<file path="config.mk">
export PLATFORM = asap7
export DESIGN_NAME = adler32_frame_ctrl
export DESIGN_NICKNAME = d
export VERILOG_FILES = /design/src/rtl/adler32_pkg.sv /design/src/rtl/adler32_byte_fifo.sv /design/src/rtl/adler32_frame_ctrl.sv
export SDC_FILE = /design/constraint.sdc
export NUM_CORES = 1
export LEC_CHECK = 0
export BUFFER_PORTS_ARGS = -buffer_cell BUFx2_ASAP7_75t_R
export CORE_AREA = 1.2 1.2 25.4 23.2
export CORNER = TC
export DETAILED_ROUTE_END_ITERATION = 10
export DIE_AREA = 0 0 26.6 24.4
export MAX_ROUTING_LAYER = M5
export PLACE_DENSITY_LB_ADDON = 0.1
export SLEW_MARGIN = 20
export SYNTH_ARGS = -nofsm -noshare
export SYNTH_HDL_FRONTEND = slang
export SYNTH_SLANG_ARGS = --single-unit
</file>
<file path="constraint.sdc">
# times in ps, capacitances in fF
create_clock -name clk -period 515 [get_ports clk]
set_clock_uncertainty 20 [all_clocks]
set_input_delay 77.25 -clock clk [delete_from_list [all_inputs] [get_ports clk]]
set_output_delay 77.25 -clock clk [all_outputs]
set_load 1 [all_outputs]
</file>
<file path="src/rtl/adler32_pkg.sv">
// Shared types and constants for the Adler-32 frame sequencer and its accumulator.
package adler32_pkg;

    typedef enum logic [2:0] {
        ST_IDLE,
        ST_RUN,
        ST_FLUSH,
        ST_DONE,
        ST_DROP
    } frame_state_t;

    localparam int          ADLER_MOD  = 65521;
    localparam logic [31:0] ADLER_INIT = 32'h0000_0001;

endpackage

</file>
<file path="src/rtl/adler32_byte_fifo.sv">
// Synchronous first-word-fall-through FIFO holding {last,data} entries for the frame sequencer.
module adler32_byte_fifo
    import adler32_pkg::*;
#(
    parameter int DEPTH = 16,
    parameter int WIDTH = 9
) (
    input  logic                   clk,
    input  logic                   rst_n,
    input  logic                   push,
    input  logic [WIDTH-1:0]       push_data,
    input  logic                   pop,
    output logic [WIDTH-1:0]       pop_data,
    output logic                   full,
    output logic                   empty,
    output logic [$clog2(DEPTH):0] count
);

    localparam int             AW       = $clog2(DEPTH);
    localparam logic [AW:0]    FULL_CNT = (AW+1)'(DEPTH);

    logic [WIDTH-1:0] mem [DEPTH];
    logic [AW-1:0]    wr_ptr;
    logic [AW-1:0]    rd_ptr;
    logic             do_push;
    logic             do_pop;

    assign full     = (count == FULL_CNT);
    assign empty    = (count == '0);
    assign do_push  = push && !full;
    assign do_pop   = pop && !empty;
    assign pop_data = mem[rd_ptr];

    always_ff @(posedge clk) begin
        if (do_push) begin
            mem[wr_ptr] <= push_data;
        end
    end

    // Pointers wrap naturally because DEPTH is a power of two.
    always_ff @(posedge clk) begin
        if (!rst_n) begin
            wr_ptr <= '0;
            rd_ptr <= '0;
            count  <= '0;
        end else begin
            if (do_push) begin
                wr_ptr <= wr_ptr + 1'b1;
            end
            if (do_pop) begin
                rd_ptr <= rd_ptr + 1'b1;
            end
            case ({do_push, do_pop})
                2'b10:   count <= count + 1'b1;
                2'b01:   count <= count - 1'b1;
                default: ;
            endcase
        end
    end

endmodule

</file>
<file path="src/rtl/adler32_frame_ctrl.sv">
// Buffers framed input bytes and feeds each frame to the Adler-32 accumulator as a gapless
// burst, then captures checksum, length and underrun status into a valid/ready result port.
module adler32_frame_ctrl
    import adler32_pkg::*;
#(
    parameter int DEPTH = 16,
    parameter int LEN_W = 16
) (
    input  logic             clk,
    input  logic             rst_n,
    input  logic             in_valid,
    output logic             in_ready,
    input  logic [7:0]       in_data,
    input  logic             in_last,
    output logic             acc_run,
    output logic [7:0]       acc_data,
    input  logic [31:0]      acc_checksum,
    output logic             res_valid,
    input  logic             res_ready,
    output logic [31:0]      res_checksum,
    output logic [LEN_W-1:0] res_len,
    output logic             res_err
);

    localparam int          CW       = $clog2(DEPTH) + 1;
    localparam logic [CW-1:0] FULL_CNT = CW'(DEPTH);

    frame_state_t     state;
    logic             fifo_pop;
    logic             fifo_full;
    logic             fifo_empty;
    logic [8:0]       fifo_data;
    logic [CW-1:0]    fifo_count;
    logic [CW-1:0]    last_cnt;
    logic             push;
    logic             pop_last;
    logic [LEN_W-1:0] len;
    logic             err;
    logic             tail;

    assign in_ready = !fifo_full;
    assign push     = in_valid && in_ready;
    assign pop_last = fifo_pop && fifo_data[8];

    adler32_byte_fifo #(
        .DEPTH (DEPTH),
        .WIDTH (9)
    ) u_fifo (
        .clk       (clk),
        .rst_n     (rst_n),
        .push      (push),
        .push_data ({in_last, in_data}),
        .pop       (fifo_pop),
        .pop_data  (fifo_data),
        .full      (fifo_full),
        .empty     (fifo_empty),
        .count     (fifo_count)
    );

    always_comb begin
        fifo_pop = 1'b0;
        case (state)
            ST_RUN:  fifo_pop = !tail && !fifo_empty;
            ST_DROP: fifo_pop = !fifo_empty;
            default: ;
        endcase
    end

    always_ff @(posedge clk) begin
        if (!rst_n) begin
            last_cnt <= '0;
        end else begin
            case ({push && in_last, pop_last})
                2'b10:   last_cnt <= last_cnt + 1'b1;
                2'b01:   last_cnt <= last_cnt - 1'b1;
                default: ;
            endcase
        end
    end

    // After the last byte is popped, RUN spends one more cycle (tail) so that the
    // accumulator absorbs it before FLUSH samples acc_checksum.
    always_ff @(posedge clk) begin
        if (!rst_n) begin
            state        <= ST_IDLE;
            acc_run      <= 1'b0;
            acc_data     <= '0;
            res_valid    <= 1'b0;
            res_checksum <= '0;
            res_len      <= '0;
            res_err      <= 1'b0;
            len          <= '0;
            err          <= 1'b0;
            tail         <= 1'b0;
        end else begin
            case (state)
                ST_IDLE: begin
                    acc_run <= 1'b0;
                    if (last_cnt != '0 || fifo_count == FULL_CNT) begin
                        state <= ST_RUN;
                        len   <= '0;
                        err   <= 1'b0;
                        tail  <= 1'b0;
                    end
                end
                ST_RUN: begin
                    if (tail || fifo_empty) begin
                        acc_run <= 1'b0;
                        err     <= !tail;
                        tail    <= 1'b0;
                        state   <= ST_FLUSH;
                    end else begin
                        acc_run  <= 1'b1;
                        acc_data <= fifo_data[7:0];
                        len      <= len + 1'b1;
                        tail     <= fifo_data[8];
                    end
                end
                ST_FLUSH: begin
                    res_checksum <= acc_checksum;
                    res_len      <= len;
                    res_err      <= err;
                    res_valid    <= 1'b1;
                    state        <= ST_DONE;
                end
                ST_DONE: begin
                    if (res_ready) begin
                        res_valid <= 1'b0;
                        state     <= err ? ST_DROP : ST_IDLE;
                    end
                end
                ST_DROP: begin
                    if (pop_last) begin
                        state <= ST_IDLE;
                    end
                end
                default: state <= ST_IDLE;
            endcase
        end
    end

endmodule

</file>
==> Word level (Yosys, flattened, before mapping) <==
Memories as Yosys holds them, arrays and structs flattened. A register that Yosys moved wholly into a read port is not among the register bits.
Cells that the tools add are included.
{ "word_totals": {"ff_bits": 98, "latch_bits": 0, "mem_bits_rw": 144, "mem_bits_ro": 0, "mem_count": 1} }
{ "classes": {"add_sub_neg": 7, "multipliers": 0, "n_div": 0, "n_lt_le_gt_ge": 0, "eq_ne": 14, "shifts": 0, "mux": 25, "bitwise_logic": 1, "reduce_logical": 24} }
{ "memory_table": {"columns": ["memory", "words", "width", "read_ports", "rd_clocked_by_memory_dff", "wr", "line_no", "source"], "rows": [
  ["u_fifo.mem", 16, 9, 1, 1, 1, "adler32_byte_fifo.sv:22", "logic [WIDTH-1:0] mem [DEPTH];"]
]} }
{ "ops": {"columns": ["cell", "n"], "rows": [
  ["$mux 16", 2],
  ["$pmux 16 s2", 1],
  ["$pmux 5 s2", 2],
  ["$add 16x1->16 const B", 1],
  ["$mux 3", 5],
  ["$pmux 3 s5", 1],
  ["$add 5x1->5 const B", 2],
  ["$ne 2x2->1 const B", 5],
  ["$pmux 1 s2", 5],
  ["$sub 5x1->5 const B", 2],
  ["$add 4x1->4 const B", 2],
  ["$mux 4", 2],
  ["$reduce_bool 2->1", 4],
  ["$mux 1", 7],
  ["$eq 3x2->1 const B", 2],
  ["$logic_and 1x1->1", 6],
  ["$reduce_and 2->1", 3],
  ["$reduce_and 3->1", 2],
  ["$eq 5x5->1 const B", 1],
  ["$logic_not 5->1", 1],
  ["$reduce_bool 5->1", 1],
  ["$eq 2x1->1 const B", 2],
  ["$eq 2x2->1 const B", 2],
  ["$reduce_and 4->1", 1],
  ["6 further kinds", 9]
]} }

==> Depth between registers and ports, before layout <==
Gate-level depths: netlist of run 1.
{ "depth": {"ltp_word": 7, "depth_mapped": 13} }

==> Modules after synthesis <==
From an unflattened synthesis of run 1, not the netlist that was laid out.
{ "hier_totals": {"hier_cells": 1323, "hier_area_um2": 167.510} }
{ "by_module_without_submodules": {"columns": ["module", "n_inst", "cells_each", "area_per_inst_um2"], "rows": [
  ["adler32_byte_fifo", 1, 882, 111.931],
  ["adler32_frame_ctrl", 1, 441, 55.579]
]} }

==> Worst setup path before layout of run 1 <==
OpenSTA, ideal clock, no wires.
{ "synth_timing": {"path_type": "register to register", "startpoint": "reg u_fifo.count[2]", "endpoint": "reg last_cnt[3]", "setup_time_ps": 19.5, "arrival_ps": 404.5, "required_time_ps": 475.5, "path_slack_ps": 70.9, "path_stages_with_launch": 12, "n_path_buf": 0, "synth_period_minus_slack_ps": 444.1, "cell_sequence": "DFFHQNx1 -> AND5x1 -> AO21x1 -> OR4x1 -> INVx3 -> FAx1 -> INVx1 -> FAx1 -> OR3x1 -> AO31x2 -> AND4x1 -> AO21x1"} }
{ "synth_via": {"elab_chain_len": 7, "word_cells_on_any_way": 13} }
{ "synth_rtl": {"columns": ["item", "line_no", "source"], "rows": [
  ["from (decl)", "adler32_byte_fifo.sv:16", "output logic [$clog2(DEPTH):0] count"],
  ["from (signal assigned)", "adler32_byte_fifo.sv:54", "2'b10: count <= count + 1'b1;"],
  ["from (signal assigned)", "adler32_byte_fifo.sv:55", "2'b01: count <= count - 1'b1;"],
  ["$logic_not 5->1", "adler32_byte_fifo.sv:29", "assign empty = (count == '0);"],
  ["$logic_not 1->1", "adler32_frame_ctrl.sv:63, adler32_frame_ctrl.sv:64", null],
  ["$logic_and 1x1->1", "adler32_frame_ctrl.sv:63", "ST_RUN: fifo_pop = !tail && !fifo_empty;"],
  ["$pmux 1 s2", "adler32_frame_ctrl.sv:62", "case (state)"],
  ["$logic_and 1x1->1", "adler32_frame_ctrl.sv:43", "assign pop_last = fifo_pop && fifo_data[8];"],
  ["$eq 2x1->1 or $eq 2x2->1 (tied branches)", "adler32_frame_ctrl.sv:73", "case ({push && in_last, pop_last})"],
  ["$pmux 5 s2 or $reduce_bool 2->1 (tied branches)", null, null],
  ["to (signal assigned)", "adler32_frame_ctrl.sv:74", "2'b10: last_cnt <= last_cnt + 1'b1;"],
  ["to (signal assigned)", "adler32_frame_ctrl.sv:75", "2'b01: last_cnt <= last_cnt - 1'b1;"],
  ["to (decl)", "adler32_frame_ctrl.sv:34", "logic [CW-1:0] last_cnt;"]
]} }
Several ways; a longest one is shown, not always the timed one.
A chain may end at the register's enable or synchronous reset.

==> results of run 1 <==
worst max-delay path by stage:
stage                        endpoint  slack, ps  depth (start not counted)
after floorplan           last_cnt[3]         71                         11
after global placement    last_cnt[3]         30                         12
after detailed placement  last_cnt[3]         26                         12
after CTS                 last_cnt[3]         27                         12
after global routing      last_cnt[3]          6                         12
final                     last_cnt[3]         28                         12
power by group through the flow:
stage                     Clock, mW  Sequential (mW)  Combinational (mW)
after floorplan                   0            0.879               0.539
after global placement            0            0.891               0.645
after detailed placement          0            0.890               0.647
after CTS                     0.486            0.871               0.651
after global routing          0.503            0.876               0.693
final                         0.474            0.870               0.649
metrics by stage:
step	area [sq um]	worst slack, ps	power (mW)	cells
after detailed placement	173	25.6	1.54	1484
after CTS	180	27.1	2.01	1511
final	181	28.2	1.99	1513
after floorplan	166	70.9	1.42	1305
after global routing	181	6.09	2.07	1513
after global placement	173	30.2	1.54	1482
sequential cells by signal, indices dropped and copies added, names as in the netlist, named ones only:
name and cells:
u_fifo.count 5, res_valid 1, last_cnt 5, len 16, err 1, acc_data 8, res_checksum 32, res_err 1
u_fifo.mem 144, u_fifo.rd_ptr 4, tail 1, acc_run 1, res_len 16, state 3, u_fifo.wr_ptr 4
per-layer routing:
| layer | vias to the layer above | routed length, um | track usage [%] |
|---|---|---|---|
| M5 | 0 | 78 | 1.03 |
| M2 | 6002 | 1680 | 16.5 |
| M7 | - | 0 | - |
| M1 | 4399 | - | - |
| M4 | 59 | 179 | 1.39 |
| M3 | 333 | 1630 | 12.8 |
| M6 | 0 | 0 | - |
layout make-up:
type,instances,area (sq um)
Tap cell,160,4.67
Timing Repair Buffer,123,10.2
Fill cell,2416,341
Sequential cell,246,71.8
Clock inverter,1,0.0729
Multi-Input combinational cell,794,80.0
Clock buffer,26,6.66
Inverter,163,7.19
cells by family (layout without fill, tap and decap cells):
logic type	Yosys count	in the layout	synth area share, %
and+or+nand+nor	451	451	24.2
AOI/OAI and AO/OA	325	325	22.0
buffers and inverters	265	313	8.86
DFF	246	246	43.1
xor gates and xnor gates	14	14	1.36
adders and majority gates	4	4	0.490
cells in the final DEF, fill, tap and decap left out, types with 3 or more instances in the layout:
master | Yosys | final
BUFx3_ASAP7_75t_R | 8 | 13
BUFx8_ASAP7_75t_R | 0 | 3
AO211x2_ASAP7_75t_R | 8 | 8
OA21x2_ASAP7_75t_R | 77 | 77
OAI21x1_ASAP7_75t_R | 4 | 4
OR4x1_ASAP7_75t_R | 11 | 11
AO31x2_ASAP7_75t_R | 3 | 3
AND5x1_ASAP7_75t_R | 7 | 7
AND2x2_ASAP7_75t_R | 34 | 34
DFFHQNx1_ASAP7_75t_R | 246 | 245
INVx1_ASAP7_75t_R | 160 | 160
OR2x2_ASAP7_75t_R | 38 | 38
AND4x1_ASAP7_75t_R | 8 | 8
AO32x1_ASAP7_75t_R | 3 | 3
BUFx2_ASAP7_75t_R | 94 | 107
NOR2x1_ASAP7_75t_R | 75 | 75
BUFx16f_ASAP7_75t_R | 0 | 14
AND3x1_ASAP7_75t_R | 34 | 34
FAx1_ASAP7_75t_R | 4 | 4
BUFx6f_ASAP7_75t_R | 0 | 4
OR3x1_ASAP7_75t_R | 56 | 56
BUFx4f_ASAP7_75t_R | 0 | 3
NAND2x1_ASAP7_75t_R | 176 | 176
XNOR2x2_ASAP7_75t_R | 11 | 11
AOI211x1_ASAP7_75t_R | 9 | 9
AO21x1_ASAP7_75t_R | 82 | 82
OR5x1_ASAP7_75t_R | 6 | 6
OA211x2_ASAP7_75t_R | 128 | 128
BUFx24_ASAP7_75t_R | 0 | 4
worst max-delay path, cell delays in order, from the launching register on:
cell,delay (ps)
DFFHQNx3_ASAP7_75t_R,88
INVx2_ASAP7_75t_R,50
AO211x2_ASAP7_75t_R,40
AO33x2_ASAP7_75t_R,35
OR4x1_ASAP7_75t_R,36
INVx3_ASAP7_75t_R,20
FAx1_ASAP7_75t_R,29
INVx1_ASAP7_75t_R,22
FAx1_ASAP7_75t_R,31
OR3x1_ASAP7_75t_R,25
AO31x2_ASAP7_75t_R,26
AND4x1_ASAP7_75t_R,31
AO21x1_ASAP7_75t_R,17
==> results.md, run 1 <==
Clock tree:
- In this run the deepest clock path goes through 3 buffers.
- Buffers added to address setup during post-CTS repair amount to 0.
- The clock latency reported for the late side of the worst-skew pair is 86 ps.
- The clock-pin slew of the registers on the worst-case setup and hold paths is 16 ps.
- CTS built an H-tree with a depth of 1.
- The hold buffer count at CTS is 0.
- The TritonCTS clock tree is done.
- The tree is rooted in a BUFx8_ASAP7_75t_R.
- The tree built by TritonCTS fans out to 246 sinks.
- Once the clock tree was built, the resizer swapped 0 gates to a different size.
- Clock tree synthesis inserted a total of 16 buffers.

Logic synthesis:
- The fraction of the yosys area taken by sequential cells is between 40% and 50%.
- The post-synthesis net count is 1354.
- The most frequently used cell type in the post-synthesis netlist is DFFHQNx1_ASAP7_75t_R.
- The number of register bits inferred by synthesis is about 250.
- By area the synthesized netlist is led by DFFHQNx1_ASAP7_75t_R 43%, NAND2x1_ASAP7_75t_R 9.2%, OA211x2_ASAP7_75t_R 9.0%.
- The cell accounting for the most synthesized area is DFFHQNx1_ASAP7_75t_R.
- For this run, the number of Yosys warnings is 1.
- The top-area cell type share of the netlist area is 43.1%.
- Sorting the synthesized cells by how often they occur yields 246 x DFFHQNx1_ASAP7_75t_R, 176 x NAND2x1_ASAP7_75t_R, 160 x INVx1_ASAP7_75t_R.
- In the synthesized netlist the async set-or-reset flop fraction comes to 0%.
- Summing every instance area after synthesis gives approximately 170 sq um.
- In this run the mean area of a mapped cell was 0.128 sq um.
- The number of distinct library cell variants in the gate-level netlist after synthesis is 40.
- Synthesis produced a netlist whose cell count is 1305.
- For this run, the leading register cell type out of synthesis is DFFHQNx1_ASAP7_75t_R.

Pwr:
- The share of total power dissipated in the clock network is 23.8%.
- The internal portion of the total power is 1.40 mW.
- The power density over the cells is approximately 11000 nW/um^2.
- Of the total power, registers draw roughly 44%.
- Combinational cells account for 32.6% of the total power.
- The net switching power figure is 0.594 mW.
- The switching power share of the total is 29.8%.
- Across the VDD grid, the largest voltage drop is 3.02 mV.
- For this design the static power due to leakage is 170 nW.

Hold path:
- The worst hold path belongs to the class input pin to flip-flop.
- The hold-critical path depth is 3.
- The hold path startpoint is res_ready.
- The destination of the worst hold path is res_valid.

Routing:
- The via density per instance is 7.13.
- The final antenna-violating net count is 0.
- After detailed routing, the number of remaining DRC violations is 0.
- The initial detailed-routing violation count is 241.
- After detailed routing, the average wire length per cell comes to 2.36 um.
- The detailed-routing iteration count for the pre-antenna-repair pass is 4.
- Summed over all layers, the routed wires come to 3570 um.
- The number of vias after detailed routing is 10800.

STA:
- Setup repair after global routing left no endpoint under its margin.
- For the pin with the worst max-slew slack, the measured transition is 196 ps.
- In this run the tightest slew margin relative to its limit is between 30% and 40%.
- The tightest hold path in the finished design has a slack of 7.79 ps.
- Setup violations remaining at the end of the flow were counted as 0.
- The number of endpoints with negative hold slack in the final report is 0.
- The fraction of the cycle the final worst path needs is a little over nine tenths.
- Timing would allow up to 2.05 GHz.
- The final critical-path required period is 487 ps.
- Adding up every negative setup slack in the final design gives 0 ps.
- The number of max-slew violations in the final report is 0.

Critical path:
- The worst setup path is captured at a flip-flop.
- The startpoint kind of the worst setup timing path is a flip-flop.
- The data arrival time of the critical path is approximately 540 ps.
- The highest fanout seen on the critical path is 16.
- STA puts the critical path data required time at around 570 ps.
- Measured in cells, the most critical reg-to-reg path has a length of 12.
- The critical path class is flip-flop to flip-flop.
- The endpoint identified for the worst register-to-register timing path is last_cnt[3].
- Setup slack on the worst reg-to-reg path comes out at 28 ps.

Global route:
- The wire length of the first global-routing pass is 5460 um.
- The all-layer global routing usage is 8.50%.
- The via count of the first global-routing pass is slightly below 10000.
- For this run the aggregate overflow at the end of global routing stands at 0.
- The maximum number of pins on one net before global-route repair is approximately 120.

Floorplan:
- The number of core rows is 80.
- In this run the count of I/O pins placed on the die edge is 105.
- The horizontal extent of the die is 26.6 um.
- The height of the die is 24.4 um.
- The area of the core is approximately 520 sq um.
- The area of the die is 649 sq um.
- The initial cell density of the core is between 30% and 40%.

Finish:
- The fraction of final layout cells sized beyond drive strength 1 is 34.4%.
- From synthesis to final layout, the design area changed by 8.44%.
- The final core utilization is 34.6%.
- At the end of the flow, the number of nets in the layout was 1393.
- The antenna diode instance count is 0.

Placed design:
- The HPWL after detailed placement is 2340 um.
- The global placer's final weighted congestion is between 0.5 and 0.6.
- The number of buffers added on ports is 104.

Status:
- The run finished with clean final reports.

Flow run:
- Across the run, the number of max-cap violations was 0.
(Power assumes the default switching activity.)
==> run 2, diff against run 1 <==
--- a/config.mk
+++ b/config.mk
@@ -12,6 +12,7 @@
 export DIE_AREA = 0 0 26.6 24.4
 export MAX_ROUTING_LAYER = M5
 export PLACE_DENSITY_LB_ADDON = 0.1
+export SETUP_SLACK_MARGIN = 50.0
 export SLEW_MARGIN = 20
 export SYNTH_ARGS = -nofsm -noshare
 export SYNTH_HDL_FRONTEND = slang
==> run 2 against run 1 <==
  * Combinational power increased by 0.8%
  * Total power increased by 0.23%
  * Clock power about the same
  * Hold slack got worse by 0.44 ps
  * Via count decreased by 0.35%
  * Flip-flop and latch count unchanged
  * Routed wire length increased by 0.20%
  * Design area increased by 0.30%
  * Sequential power about the same
  * First-iteration DRC count decreased by 11%
  * Sequential share of layout area decreased by 0.12 points
  * Critical path depth increased by 1
==> results.md, run 2 (synthesis gave the netlist of run 1 again) <==
Status:
- The run finished with clean final reports.

Floorplan:
- The height of the die is 24.4 um (unchanged).
- The area of the core was 521 sq um (unchanged).
- The top-level port count is 105 (unchanged).
- The horizontal extent of the die came to 26.6 um (unchanged).
- The number of core rows is 80 (unchanged).
- The area of the die was 649 sq um (unchanged).
- The initial cell density of the core was 31.9% (unchanged).

Finish:
- The area taken by flip-flops and latches is 71.8 sq um (unchanged).
- The most common library cell in the layout ignoring fill and taps is DFFHQNx1_ASAP7_75t_R.
- The footprint of the multi-input gates is 80.0 sq um (unchanged).
- The antenna diode instance count came to 0 (unchanged).
- The fraction of final layout cells sized beyond drive strength 1 is 34.6% (+0.24 points).
- The final net count is 1398 (+0.36%).
- The register with the highest flop count is u_fifo.mem.
- The largest registers in the layout are u_fifo.mem x144, res_checksum x32.
- The post-route cell area is 181 sq um (+0.30%).
- The final core utilization is 34.7% (+0.10 points).
- The number of flip-flops in the largest register is 144 (unchanged).
- The number of filler instances in the final layout came to 2422 (+0.25%).
- The area growth from synthesis to final layout is 8.77%.
- The final cell count without fillers is 1518 (+0.33%).
- In the layout the commonest cells are 245 x DFFHQNx1_ASAP7_75t_R, 176 x NAND2x1_ASAP7_75t_R, 160 x INVx1_ASAP7_75t_R.

Clock tree:
- The clock latency reported for the late side of the worst-skew pair is 86 ps (about the same).
- The clock-pin slew of the registers on the worst-case setup and hold paths is 16 ps (about the same).
- The cell sitting at the root of the clock tree is a BUFx8_ASAP7_75t_R.
- The number of CTS-inserted buffers is 16 (unchanged).
- The hold buffer count at CTS is 0 (unchanged).
- The number of levels the H-tree was split into came to 1 (unchanged).
- The number of clock sinks came to 246 (unchanged).
- The TritonCTS clock tree is done.
- The maximum clock insertion buffer count was 3 (unchanged).

Critical path:
- The startpoint kind of the worst setup timing path is a flip-flop.
- The highest fanout seen on the critical path is 6 (-10).
- STA classifies the critical path endpoint as a flip-flop.
- The depth of the most critical reg-to-reg path came to 13 (+1).
- The critical path goes through BUFx6f > AND2x2 > AO211x2 > AO33x2 > OR4x1 > INVx3 > FAx1 > INVx1 > FAx1 > OR3x1 > AO31x2 > AND4x1 > AO21x1.
- The required time of the critical path was 575 ps (+8 ps).
- The data arrival time of the critical path is 509 ps (-30 ps).
- The critical path class is flip-flop to flip-flop.
- The most numerous cell on the critical path is FAx1_ASAP7_75t_R.
- The longest individual stage delay on the worst path was 71 ps (-17 ps).
- The critical path's slowest cell is DFFHQNx3_ASAP7_75t_R.

Routing:
- The total wire length was 3580 um (+0.20%).
- The detailed-routing iteration count for the pre-antenna-repair pass is 4 (unchanged).
- The final antenna-violating net count is 0 (unchanged).
- The final routed wire length divided by cell count is 2.36 um (-0.13%).
- The residual DRC count is 0 (unchanged).
- The via density per instance came to 7.08 (-0.68%).
- The number of vias after detailed routing came to 10800 (-0.35%).
- The initial detailed-routing violation count is 215 (-11%).

STA:
- Setup repair after global routing left no endpoint under its margin.
- The final critical-path required period is 449 ps (-37.9 ps).
- The max-slew headroom at the worst pin is 38.6% (-0.26 points).
- The fraction of the cycle the final worst path needs is 87.2% (-7.4 points).
- The slew at the pin closest to its max-slew limit is 196 ps (+0.818 ps).
- The total negative setup slack is 0 ps (unchanged).
- The number of endpoints with negative hold slack in the final report is 0 (unchanged).
- The total setup violations reported at the end of the flow came to 0 (unchanged).
- The maximum clock frequency was 2.23 GHz (+8.4%).
- The number of max-slew violations in the final report is 0 (unchanged).

Global route:
- The total congestion overflow after global routing came to 0 (unchanged).
- The all-layer global routing usage is 8.51% (about the same).
- The wire length of the first global-routing pass is 5470 um (+0.13%).
- The via count of the first global-routing pass was 9720 (+0.21%).
- The maximum number of pins on one net before global-route repair is 117 (unchanged).

Placed design:
- The placed wire-length estimate is 2340 um (unchanged).
- The count of placed standard cells including taps is 1484 (unchanged).
- The number of buffers added on ports is 104 (unchanged).
- The placed standard-cell area is 173 sq um (unchanged).
- The global placer's final weighted congestion was 0.581 (unchanged).

Pwr:
- The power density over the cells is 11000 nW/um^2 (about the same).
- The maximum vdd drop is 3.06 mV (+1.4%).
- The total power came to 2.00 mW (+0.23%).
- The static leakage power is 171 nW (+0.71%).

Hold path:
- The hold-critical path depth is 3 (unchanged).
- The tightest min-delay check is of the input pin to flip-flop type.

Flow run:
- The number of violations of the max-capacitance limit is 0 (unchanged).
[run 2: cell count changes in the layout (fill, tap and decap cells not counted)]
cell / previous run / this run
INVx5_ASAP7_75t_R: 0 / 1
INVx2_ASAP7_75t_R: 2 / 1
BUFx3_ASAP7_75t_R: 13 / 17
BUFx6f_ASAP7_75t_R: 4 / 5
[run 2: per-layer routing]
layer / wire length [um] / vias up / global-route usage, % / share of wire (%)
M7: 0 / - / - / 0
M6: 0 / 0 / - / 0
M5: 77 / 0 / 1.03 / 2.2
M4: 182 / 61 / 1.39 / 5.1
M3: 1640 / 313 / 12.8 / 46
M2: 1680 / 5972 / 16.5 / 47
M1: - / 4409 / - / -
[run 2: metrics by stage]
step                hold slack [ps]  setup slack, ps
global route                   4.53             51.6
global placement               45.4             30.2
detailed placement             45.2             25.6
floorplan                      43.6             70.9
CTS                            4.22             60.6
finish                         7.35             66.1
[run 2: critical path, delay by kind of cell (launching register included)]
kind                       cells  cell delay (ps)
and+or+nand+nor                4              124
AOI/OAI and AO/OA              4              112
adders and majority gates      2               50
buffers and inverters          3               65
DFF                            1               71
[run 2: worst paths after layout]
check	startpoint	end	slack, ps
max	flip-flop	last_cnt[3]	66
min	res_ready	res_valid	7
max reg2reg	flip-flop	last_cnt[3]	66
min reg2reg	u_fifo.mem[15][0]	u_fifo.mem[15][0]	45
[run 2: layout make-up]
cell class	instances	area share, %
flip-flops and latches	246	39.6
clock buffers	26	3.68
inverters	163	3.99
well taps	160	2.58
multi-input cells	794	44.2
clock inverters	1	0.0403
repair buffers	128	5.89
[run 2: power by group]
group          total, mW  switching [mW]  leakage [nW]  internal, mW
Sequential         0.869          0.0799          54.5         0.789
Clock              0.474           0.204          10.3         0.270
Combinational      0.654           0.312           106         0.343
Total               2.00           0.596           171          1.40
[run 2: what timing repair did]
| item | CTS | global route |
|---|---|---|
| setup endpoints to repair | 2 | 1 |
| setup buffers | 3 | 2 |
| gates resized for setup | 2 | 4 |
| pin swaps | 1 | 3 |
==> run 3, diff against run 2 <==
--- a/config.mk
+++ b/config.mk
@@ -6,14 +6,16 @@
 export NUM_CORES = 1
 export LEC_CHECK = 0
 export BUFFER_PORTS_ARGS = -buffer_cell BUFx2_ASAP7_75t_R
-export CORE_AREA = 1.2 1.2 25.4 23.2
+export CORE_AREA = 1.2 1.2 19 17.4
 export CORNER = TC
 export DETAILED_ROUTE_END_ITERATION = 10
-export DIE_AREA = 0 0 26.6 24.4
+export DIE_AREA = 0 0 20.2 18.6
 export MAX_ROUTING_LAYER = M5
 export PLACE_DENSITY_LB_ADDON = 0.1
 export SETUP_SLACK_MARGIN = 50.0
 export SLEW_MARGIN = 20
 export SYNTH_ARGS = -nofsm -noshare
 export SYNTH_HDL_FRONTEND = slang
+export SYNTH_HIERARCHICAL = 1
+export SYNTH_MINIMUM_KEEP_SIZE = 0
 export SYNTH_SLANG_ARGS = --single-unit
==> run 3 against run 2 <==
  * Register-to-register slack worse by 61 ps
  * Sequential share of layout area down 0.90 points
  * Non-clock buffer count up 68
  * Via count up 4.0%
  * Die area decreased by 42%
  * Combinational power up 23%
  * Global-route usage increased by 4.3 points
  * Critical path type unchanged
  * Largest cell class unchanged
==> results.md, run 3 <==
STA:
- The total negative setup slack was 0 ps (unchanged).
- The maximum clock frequency is 1.96 GHz (-12%).
- The fraction of the cycle the final worst path needs came to 99.1% (+12 points).
- Setup repair after global routing could not meet its margin everywhere.
- The final critical-path required period was 510 ps (+61.2 ps).
- The number of max-slew violations in the final report was 0 (unchanged).
- The hold slack is 4.72 ps (-2.63 ps).
- The max-slew headroom at the worst pin is 28.0% (-11 points).
- The number of endpoints with negative hold slack in the final report came to 0 (unchanged).
- The slew at the pin closest to its max-slew limit is 230 ps (+33.9 ps).
- The total setup violations reported at the end of the flow came to 0 (unchanged).

Logic synthesis:
- The top-area cell type share of the netlist area is 42.8% (-0.27 points).
- The post-synthesis net count was 1372 (+1.3%).
- The most frequently used cell type in the post-synthesis netlist is DFFHQNx1_ASAP7_75t_R.
- The warning count from the yosys run is 33 (+32).
- Yosys attributes the largest share of cell area to DFFHQNx1_ASAP7_75t_R 43%, OA211x2_ASAP7_75t_R 9.1%, NAND2x1_ASAP7_75t_R 8.7%.
- The number of distinct library cell variants in the gate-level netlist after synthesis was 36 (-10%).
- The average footprint of a synthesized cell came to 0.127 sq um (-0.74%).
- The synthesized cell area is 168 sq um (+0.63%).
- After synthesis, the most frequently instantiated cells are 246 x DFFHQNx1_ASAP7_75t_R, 173 x INVx1_ASAP7_75t_R, 166 x NAND2x1_ASAP7_75t_R.
- DFFHQNx1_ASAP7_75t_R takes more of the synthesized area than any other cell.
- The proportion of register bits with asynchronous set or reset after synthesis is 0% (unchanged).
- The cell count after synthesis is 1323 (+1.4%).
- The fraction of the yosys area taken by sequential cells is 42.8% (-0.27 points).
- For this run, the leading register cell type out of synthesis is DFFHQNx1_ASAP7_75t_R.
- The number of register bits inferred by synthesis was 246 (unchanged).

Critical path:
- The signal on the critical path passes through BUFx6f > NAND2x1 > OA211x2 > OR3x1 > AND3x1 > AO21x1 > AND3x1 > OA211x2 > FAx1 > INVx1 > FAx1 > OA31x2 > OA211x2 > AO21x1 > XNOR2x2 > AND2x2.
- The data arrival time of the critical path is 583 ps (+74 ps).
- The longest individual stage delay on the worst path is 68 ps (-3 ps).
- The most numerous cell on the critical path is OA211x2_ASAP7_75t_R.
- The count of buffering cells on the critical path with inverters included is 2 (-1).
- The depth of the most critical reg-to-reg path is 16 (+3).
- The required time of the critical path is 588 ps (+13 ps).
- The cell family contributing the most delay on the critical path is compound AO/OA/AOI/OAI gates.
- The setup slack on the worst flop-to-flop path is 5 ps (-61 ps).
- The highest fanout seen on the critical path is 8 (+2).
- The reg-to-reg critical path endpoint is last_cnt[3].
- On the critical path, the stage with the largest delay is an instance of DFFHQNx3_ASAP7_75t_R.
- The startpoint kind of the worst setup timing path is a flip-flop.
- The capturing element type of the critical path is a flip-flop.
- The critical path class is flip-flop to flip-flop.

Finish:
- The largest registers in the layout are u_fifo/mem x144, res_checksum x32.
- The final core utilization is 65.7% (+31 points).
- The most common library cell in the layout ignoring fill and taps is DFFHQNx1_ASAP7_75t_R.
- The final cell count without fillers is 1590 (+4.7%).
- The final net count was 1500 (+7.3%).
- The fraction of final layout cells sized beyond drive strength 1 is 34.8% (+0.17 points).
- Counting flops per register, the top entry is u_fifo/mem.
- The library cells used most frequently in the layout, excluding fill and tap cells, are 244 x DFFHQNx1_ASAP7_75t_R, 169 x INVx1_ASAP7_75t_R, 166 x NAND2x1_ASAP7_75t_R.
- The antenna diode instance count is 0 (unchanged).
- The area growth from synthesis to final layout is 10.6%.
- The post-route cell area is 185 sq um (+2.3%).
- The number of flip-flops in the largest register is 144 (unchanged).

Placed design:
- The global placer's final weighted congestion is 0.590 (+1.4%).
- The placed wire-length estimate came to 2030 um (-13%).
- The count of placed standard cells including taps is 1486 (+0.13%).
- The placed standard-cell area is 173 sq um (+0.30%).
- The number of buffers added on ports is 104 (unchanged).

Status:
- The flow ran to the end, and the final reports show no timing, DRC or antenna violations.

Global route:
- The via count of the first global-routing pass is 10000 (+3.4%).
- The total congestion overflow after global routing is 0 (unchanged).
- The wire length of the first global-routing pass is 4960 um (-9.4%).
- The maximum number of pins on one net before global-route repair is 100 (-15%).
- The all-layer global routing usage is 12.8% (+4.3 points).

Floorplan:
- The area of the core is 282 sq um (-46%).
- The height of the die is 18.6 um (-24%).
- The area of the die was 376 sq um (-42%).
- The initial cell density of the core was 59.4% (+27 points).
- The horizontal extent of the die is 20.2 um (-24%).
- The number of core rows is 59 (-26%).
- The top-level port count is 105 (unchanged).

Routing:
- The wire length on M4 came to 254 um (+40%).
- The final routed wire length divided by cell count came to 1.97 um (-16%).
- The M3 routed wirelength came to 1440 um (-12%).
- The number of vias after detailed routing was 11200 (+4.0%).
- The final antenna-violating net count came to 0 (unchanged).
- The residual DRC count is 0 (unchanged).
- The total wire length is 3130 um (-13%).
- The detailed-routing iteration count for the pre-antenna-repair pass was 4 (unchanged).
- The uppermost metal layer occupied by signal nets is M5.
- The M2 wire length is 1340 um (-20%).
- The via density per instance came to 7.03 (-0.73%).
- The initial detailed-routing violation count is 325 (+51%).

Clock tree:
- The clock tree root driver cell is BUFx4_ASAP7_75t_R.
- The number of levels the H-tree was split into is 1 (unchanged).
- The TritonCTS clock tree is done.
- The number of clock sinks is 246 (unchanged).
- The clock-pin slew of the registers on the worst-case setup and hold paths was 16 ps (about the same).
- The maximum clock insertion buffer count was 3 (unchanged).
- The clock latency reported for the late side of the worst-skew pair came to 100 ps (+14 ps).
- The number of CTS-inserted buffers came to 29 (+13).

Pwr:
- The static leakage power is 179 nW (+4.6%).
- The power density over the cells is 11600 nW/um^2 (+4.8%).
- The maximum vdd drop is 4.80 mV (+57%).

Hold path:
- The worst hold path belongs to the class input pin to flip-flop.
- The destination of the worst hold path is u_fifo/mem[9][4].
- The hold-critical path depth was 2 (-1).
- The worst hold path begins at in_data[4].

Flow run:
- The number of violations of the max-capacitance limit is 0 (unchanged).
-- run 3: cell count changes in the layout (fill, tap and decap cells not counted), sizes merged, moves of 8 or more --
cell,delta
AO21,+67
NAND2,-10
INV,+11
NOR2,+43
OR2,-18
OAI21,+10
OR3,-24
AND2,-14
BUF,+94
OA21,-21
AOI211,-8
-- run 3: how the worst max path moves through the flow --
| stage | startpoint | end | slack, ps | cells past startpoint |
|---|---|---|---|---|
| 3_5_place_dp | flip-flop | last_cnt[3] | -9 | 14 |
| 6_report | flip-flop | last_cnt[3] | 5 | 16 |
| 3_3_place_gp | flip-flop | last_cnt[3] | -6 | 14 |
| 2_1_floorplan | flip-flop | last_cnt[3] | -19 | 18 |
| 5_1_grt | flip-flop | last_cnt[3] | -11 | 16 |
| 4_1_cts | flip-flop | last_cnt[3] | 3 | 16 |
-- run 3: stage by stage --
stage	worst slack, ps	total power [mW]
CTS	2.98	2.14
global route	-10.9	2.22
finish	4.88	2.14
detailed placement	-8.92	1.66
global placement	-5.65	1.66
floorplan	-18.6	1.57
-- run 3: cell type report --
class	instances	area (sq um)
multi-input combinational	803	79.4
clock buffer	52	7.51
sequential	246	71.8
inverter	175	7.81
timing repair buffer	196	15.4
tap	118	3.44
fill	1488	96.9
-- run 3: cell families after synthesis --
family,synth area share [%]
simple gates,22.4
compound gates,22.8
buf+inv,10.1
flops,42.8
xor+xnor,1.35
fa+ha+maj,0.487
-- run 3: power breakdown --
group / total, mW / internal [mW] / switching (mW)
registers: 0.880 / 0.791 / 0.0884
logic: 0.802 / 0.425 / 0.377
clock network: 0.461 / 0.265 / 0.196
-- run 3: what timing repair did --
item,in CTS,in global routing
hold buffers,33,3
hold endpoints to repair,33,3
pin swaps,8,6
resized for setup,6,3
setup buffers,11,5
setup endpoints to repair,3,4
-- run 3: metal layers --
metal,up-vias,GRT usage (%)
M5,0,1.88
M4,90,1.81
M6,0,-
M1,4621,-
M3,501,19.3
M2,5971,24.8
M7,-,-
